[config.mk]
export PLATFORM = ihp-sg13g2
export DESIGN_NAME = pa_result_wb
export DESIGN_NICKNAME = d
export VERILOG_FILES = /design/src/rtl/pa_result_wb.sv
export SDC_FILE = /design/constraint.sdc
export NUM_CORES = 2
export LEC_CHECK = 0
export BUFFER_PORTS_ARGS = -buffer_cell sg13g2_buf_2
export CORE_MARGIN = 20
export CORE_UTILIZATION = 55
export CTS_CLUSTER_DIAMETER = 40
export CTS_CLUSTER_SIZE = 5
export DETAILED_ROUTE_END_ITERATION = 16
export GPL_ROUTABILITY_DRIVEN = 0
export GPL_TIMING_DRIVEN = 0
export PLACE_DENSITY = 0.71
export SLEW_MARGIN = 10
export SYNTH_ARGS = -nofsm -noshare
export SYNTH_HDL_FRONTEND = slang
export SYNTH_SLANG_ARGS = --single-unit
[constraint.sdc]
create_clock -name clk -period 25.5 [get_ports clk]
set_input_delay 7.65 -clock clk [delete_from_list [all_inputs] [get_ports clk]]
set_output_delay 7.65 -clock clk [all_outputs]
set_load 0.02 [all_outputs]
[src/rtl/pa_result_wb.sv]
// Writeback stage for the PA controller: accepts per-tile accumulator results,
// requantizes them to int8 in a 3-stage pipeline and writes them to destination RAM.
module pa_result_wb #(
  parameter int ADDR_W  = 16,
  parameter int TOTAL_W = 32
) (
  input  logic               clk,
  input  logic               rst,
  input  logic               start,
  input  logic [TOTAL_W-1:0] total_outputs,
  input  logic [ADDR_W-1:0]  dst_base,
  input  logic [31:0]        out_mult,
  input  logic [4:0]         out_shift,
  input  logic [31:0]        out_offset,
  input  logic [7:0]         act_min,
  input  logic [7:0]         act_max,
  input  logic               dst_wr_rdy,
  input  logic [3:0]         result_addr,
  input  logic [31:0]        acc_data,
  output logic               dst_wr_acq,
  output logic               mem_wr_en,
  output logic [ADDR_W-1:0]  mem_wr_addr,
  output logic [7:0]         mem_wr_data,
  input  logic               mem_rdy,
  output logic               busy,
  output logic               done
);

  typedef enum logic [1:0] {IDLE, RUN, DONE} state_t;

  state_t state_q, state_d;

  logic [TOTAL_W-1:0]       total_q, total_d;
  logic [ADDR_W-1:0]        base_q, base_d;
  logic signed [31:0]       mult_q, mult_d;
  logic [4:0]               shift_q, shift_d;
  logic signed [31:0]       offset_q, offset_d;
  logic signed [7:0]        min_q, min_d;
  logic signed [7:0]        max_q, max_d;

  logic [ADDR_W-5:0]        tile_cnt_q, tile_cnt_d;
  logic [TOTAL_W-1:0]       acc_cnt_q, acc_cnt_d;
  logic [TOTAL_W-1:0]       wr_cnt_q, wr_cnt_d;

  logic                     s1_valid_q, s1_valid_d;
  logic signed [31:0]       s1_acc_q, s1_acc_d;
  logic [ADDR_W-1:0]        s1_addr_q, s1_addr_d;
  logic                     s2_valid_q, s2_valid_d;
  logic signed [63:0]       s2_prod_q, s2_prod_d;
  logic [ADDR_W-1:0]        s2_addr_q, s2_addr_d;
  logic                     s3_valid_q, s3_valid_d;
  logic [7:0]               s3_data_q, s3_data_d;
  logic [ADDR_W-1:0]        s3_addr_q, s3_addr_d;

  logic                     stall;
  logic                     fire;
  logic                     accept;
  logic signed [63:0]       rnd;
  logic signed [31:0]       v;
  logic signed [31:0]       min_ext;
  logic signed [31:0]       max_ext;

  assign stall      = s3_valid_q & ~mem_rdy;
  assign fire       = s3_valid_q & mem_rdy;
  assign dst_wr_acq = (state_q == RUN) & ~stall & (acc_cnt_q < total_q);
  assign accept     = dst_wr_rdy & dst_wr_acq;

  assign mem_wr_en   = s3_valid_q;
  assign mem_wr_addr = s3_addr_q;
  assign mem_wr_data = s3_data_q;
  assign busy        = (state_q == RUN);
  assign done        = (state_q == DONE);

  // Requantization of the S2 product: round-half-up shift, offset, then clamp.
  always_comb begin
    rnd     = (shift_q == 5'd0) ? 64'sd0 : (64'sd1 <<< (shift_q - 5'd1));
    v       = 32'((s2_prod_q + rnd) >>> shift_q) + offset_q;
    min_ext = min_q;
    max_ext = max_q;
    if (v < min_ext) begin
      // Low clamp first, high clamp last: an inverted range yields act_max.
      s3_data_d = (min_ext > max_ext) ? max_q : min_q;
    end else if (v > max_ext) begin
      s3_data_d = max_q;
    end else begin
      s3_data_d = v[7:0];
    end
    if (stall) begin
      s3_data_d = s3_data_q;
    end
  end

  always_comb begin
    state_d    = state_q;
    total_d    = total_q;
    base_d     = base_q;
    mult_d     = mult_q;
    shift_d    = shift_q;
    offset_d   = offset_q;
    min_d      = min_q;
    max_d      = max_q;
    tile_cnt_d = tile_cnt_q;
    acc_cnt_d  = acc_cnt_q;
    wr_cnt_d   = wr_cnt_q;

    case (state_q)
      IDLE: begin
        if (start) begin
          total_d    = total_outputs;
          base_d     = dst_base;
          mult_d     = out_mult;
          shift_d    = out_shift;
          offset_d   = out_offset;
          min_d      = act_min;
          max_d      = act_max;
          tile_cnt_d = '0;
          acc_cnt_d  = '0;
          wr_cnt_d   = '0;
          state_d    = (total_outputs == '0) ? DONE : RUN;
        end
      end
      RUN: begin
        if (accept) begin
          acc_cnt_d = acc_cnt_q + TOTAL_W'(1);
          if (result_addr == 4'hF) begin
            tile_cnt_d = tile_cnt_q + 1'b1;
          end
        end
        if (fire) begin
          wr_cnt_d = wr_cnt_q + TOTAL_W'(1);
          if (wr_cnt_q == total_q - TOTAL_W'(1)) begin
            state_d = DONE;
          end
        end
      end
      DONE: begin
        state_d = IDLE;
      end
      default: begin
        state_d = IDLE;
      end
    endcase
  end

  // Whole pipeline freezes together while the RAM refuses the S3 write.
  always_comb begin
    s1_valid_d = s1_valid_q;
    s1_acc_d   = s1_acc_q;
    s1_addr_d  = s1_addr_q;
    s2_valid_d = s2_valid_q;
    s2_prod_d  = s2_prod_q;
    s2_addr_d  = s2_addr_q;
    s3_valid_d = s3_valid_q;
    s3_addr_d  = s3_addr_q;
    if (!stall) begin
      s1_valid_d = accept;
      s1_acc_d   = acc_data;
      s1_addr_d  = base_q + {tile_cnt_q, 4'b0000} + ADDR_W'(result_addr);
      s2_valid_d = s1_valid_q;
      s2_prod_d  = s1_acc_q * mult_q;
      s2_addr_d  = s1_addr_q;
      s3_valid_d = s2_valid_q;
      s3_addr_d  = s2_addr_q;
    end
  end

  always_ff @(posedge clk or posedge rst) begin
    if (rst) begin
      state_q    <= IDLE;
      total_q    <= '0;
      base_q     <= '0;
      mult_q     <= '0;
      shift_q    <= '0;
      offset_q   <= '0;
      min_q      <= '0;
      max_q      <= '0;
      tile_cnt_q <= '0;
      acc_cnt_q  <= '0;
      wr_cnt_q   <= '0;
      s1_valid_q <= 1'b0;
      s1_acc_q   <= '0;
      s1_addr_q  <= '0;
      s2_valid_q <= 1'b0;
      s2_prod_q  <= '0;
      s2_addr_q  <= '0;
      s3_valid_q <= 1'b0;
      s3_data_q  <= '0;
      s3_addr_q  <= '0;
    end else begin
      state_q    <= state_d;
      total_q    <= total_d;
      base_q     <= base_d;
      mult_q     <= mult_d;
      shift_q    <= shift_d;
      offset_q   <= offset_d;
      min_q      <= min_d;
      max_q      <= max_d;
      tile_cnt_q <= tile_cnt_d;
      acc_cnt_q  <= acc_cnt_d;
      wr_cnt_q   <= wr_cnt_d;
      s1_valid_q <= s1_valid_d;
      s1_acc_q   <= s1_acc_d;
      s1_addr_q  <= s1_addr_d;
      s2_valid_q <= s2_valid_d;
      s2_prod_q  <= s2_prod_d;
      s2_addr_q  <= s2_addr_d;
      s3_valid_q <= s3_valid_d;
      s3_data_q  <= s3_data_d;
      s3_addr_q  <= s3_addr_d;
    end
  end

endmodule

==> results by group <==
Status
  • Status: finished, violations left
  • Failing checks: fanout limit

Cells and area
  • FILL cells: 14.9k
  • Leading cell type in the layout, fill and taps excluded: nand2_1
  • Post-Layout Cell Count: 13.7k
  • Fin area: 158000 um^2
  • Most frequent cells in the layout: nand2_1, xnor2_1, buf_1
  • Area Overhead vs Synth: 9.05%
  • NumNets Final: 13.8k
  • Share of cells above drive strength 1: 0.0740

Pwr
  • Leakage: 7330 nW
  • Power Dens Cells: 46.4 nW/um^2
  • Worst vdd ir: 0.00483 V

GRT
  • Vias in the first global route: 84.4k
  • Tot GR Track Use: 0.184
  • Antenna violations before repair: 4
  • Maximum number of pins on one net before global-route repair: 17
  • Global-route wire length before repair: 644 mm
  • Total grt overflow: 0

STA
  • Worst-Margin Slew: 0.751 ns
  • Max Fclk: 0.0620 GHz
  • Worst slew margin: 0.701
  • Final worst-path cycle share: 0.632
  • Max-slew violations: 0
  • Final Skew: 0.0428 ns
  • Final min period: 16.12 ns
  • Max-fanout violation count: 2
  • Final Setup Violations: 0
  • RSZ-0062 raised after global routing: no
  • Setup TNS: 0 ns
  • Fin. Hold Viols: 0

Yosys
  • Sequential fraction of the synthesis area: 0.123
  • Primary FF master, synth: dfrbpq_1
  • Syn Inst Count: 12.7k
  • Post-Syn Area: 145000 um^2
  • Post-synth net total: 12.8k
  • FF+latch count, synth: 365
  • Synth cell types: 41
  • Synth Area per Inst: 11.4 um^2
  • Yosys warnings: 1

Clocking
  • TritonCTS Buffers: 116
  • CTS max path bufs: 3
  • H-Tree Level Count: 4
  • Clk slew on worst S/H paths: 0.02 ns
  • Post-CTS sizing: 0
  • CTS Hold Bufs: 0
  • Clk root buf: buf_16
  • Clk Latency, worst-skew pair: 0.38 ns
  • Setup Buffers After CTS: 0
  • CTS tree: built
  • Clock Sinks: 365

Placed design
  • DP Area: 151000 um^2
  • Dpl hpwl: 389 mm
  • Port bufs: 199
  • Post-Place Cells: 13.5k

Floorplanning
  • Die Span Y: 553 um
  • Std-Cell Rows: 135
  • Die X: 553 um
  • Die outline area: 306000 um^2
  • Core area: 262000 um^2
  • Tapcells: 0
  • Initial core utilization: 0.554
  • I/O Pins: 202

Setup path
  • WP buf/inv: 3
  • Critical Path RT: 17.85 ns
  • Startpoint types: input port
  • Crit path max fanout: 6
  • R2R cell count: 52
  • Reg2reg start: s1_acc_q[1]
  • Worst setup EP type: output pin
  • Crit path capture: dst_wr_acq
  • Setup CP Type: in -> out
  • Critical-path top delay cell: nor2b_1
  • Critical path origin: mem_rdy
  • Internal reg-to-reg setup slack: 16.29 ns
  • CP delay by family, top: simple AND/OR/NAND/NOR gates
  • R2R Path End: s2_prod_q[62]
  • Cells along the critical path: buf_1, nor2b_1, buf_4, nor3_1, nor2b_1, buf_2
  • CP arrival: 8.47 ns
  • Most frequent CP cell: nor2b_1
  • CP Depth: 6
  • CP max stage delay: 0.24 ns

Min path
  • Tightest Hold Check Type: reg -> reg
  • Hold path cells: 2

Routing
  • Routed via count: 93.2k
  • Routed wl Metal4: 57.2 mm
  • Avg WL per Cell: 33.1 um
  • Initial DRC count: 8694
  • Vias per inst: 6.79
  • Remaining antenna violation count: 0
  • Drt first pass iters: 5
  • Metal2 WL: 188 mm
  • DRT Wirelength: 455 mm
  • Drt drc: 0
  • Routed wl Metal3: 197 mm

Job
  • Max cap viols: 0
[kinds of logic (layout without fill, tap and decap cells)]
kind of cell / count (synthesis) / count (layout) / synth area share
buffers and inverters: 1971 / 3011 / 0.128
other: 0 / 8 / 0
AO/OA/AOI/OAI: 2650 / 2650 / 0.181
AND/OR/NAND/NOR: 5066 / 5066 / 0.292
flip-flops: 365 / 365 / 0.123
XOR/XNOR: 2299 / 2299 / 0.230
multiplexers: 319 / 319 / 0.0451
[synth_stat cells (161+ instances only)]
master | number | area share
buf_8 | 161 | 0.026
xnor2_1 | 1765 | 0.18
nand2_1 | 2026 | 0.10
a21o_1 | 240 | 0.021
nand4_1 | 268 | 0.020
mux2_1 | 282 | 0.035
xor2_1 | 534 | 0.054
dfrbpq_1 | 365 | 0.12
buf_2 | 247 | 0.015
or2_1 | 257 | 0.016
buf_4 | 180 | 0.018
inv_1 | 351 | 0.013
nor2b_1 | 183 | 0.011
and2_1 | 337 | 0.021
o21ai_1 | 1210 | 0.076
nor3_1 | 161 | 0.010
nand3_1 | 258 | 0.016
nor2_1 | 984 | 0.049
nand2b_1 | 256 | 0.016
a22oi_1 | 272 | 0.020
buf_1 | 1014 | 0.051
a21oi_1 | 769 | 0.048
[worst min path at each step]
stage	start	to	slack [ns]
2_1_floorplan	s2_prod_q[62]	s2_prod_q[62]	0.26
3_3_place_gp	s2_valid_q	s2_valid_q	0.27
3_5_place_dp	s1_addr_q[2]	s1_addr_q[2]	0.28
4_1_cts	s2_addr_q[15]	mem_wr_addr[15]	0.21
5_1_grt	s2_addr_q[15]	mem_wr_addr[15]	0.23
6_report	s1_addr_q[6]	s1_addr_q[6]	0.28
[stage by stage]
step | util | hold slack (ns) | power (mW) | setup slack, ns
finish | 0.604 | 0.282 | 7.32 | 9.38
global route | 0.603 | 0.233 | 7.78 | 9.28
CTS | 0.603 | 0.215 | 7.23 | 9.37
detailed placement | 0.579 | 0.275 | 6.14 | 9.38
global placement | 0.560 | 0.270 | 5.97 | 8.31
floorplan | - | 0.260 | 4.78 | 9.66
[worst reg2reg max path, delay by kind of cell, from the launching register on]
kind | cells | stage delay (ns)
and+or+nand+nor | 7 | 0.82
DFF | 1 | 0.18
buffers and inverters | 18 | 4.05
AOI/OAI and AO/OA | 18 | 2.64
xor gates and xnor gates | 9 | 1.37
[state kept, by name, summed over array words and instances (netlist names), 12 cells and up]
register / flops
s1_addr_q: 16
acc_cnt_q: 32
tile_cnt_q: 12
s2_addr_q: 16
base_q: 16
s1_acc_q: 32
mem_wr_addr: 16
total_q: 32
mult_q: 32
s2_prod_q: 63
wr_cnt_q: 32
offset_q: 32
[layout make-up]
class                           instances  area [um^2]  area share
Buffer                               1616        16600       0.105
Timing Repair Buffer                  858         6590      0.0417
Sequential cell                       365        17900       0.113
Clock buffer                          145         6230      0.0394
Antenna cell                            8         43.5    0.000276
Multi-Input combinational cell      10300       108000       0.687
Inverter                              355         1940      0.0123
Clock inverter                         37          240     0.00152
[power breakdown]
part / switching, mW / internal, mW / total [mW]
Clock: 0.286 / 0.782 / 1.07
Combinational: 3.17 / 2.07 / 5.24
Sequential: 0.0207 / 0.990 / 1.01
Total: 3.47 / 3.84 / 7.32
[routing by layer]
layer,GRT usage,part of all wire,up-vias
Metal1,-,-,43800
Metal2,0.406,0.41,42200
Metal3,0.295,0.43,6489
Metal4,0.0329,0.13,607
Metal5,0.0129,0.027,-
Power figures use the tool's default switching activity.
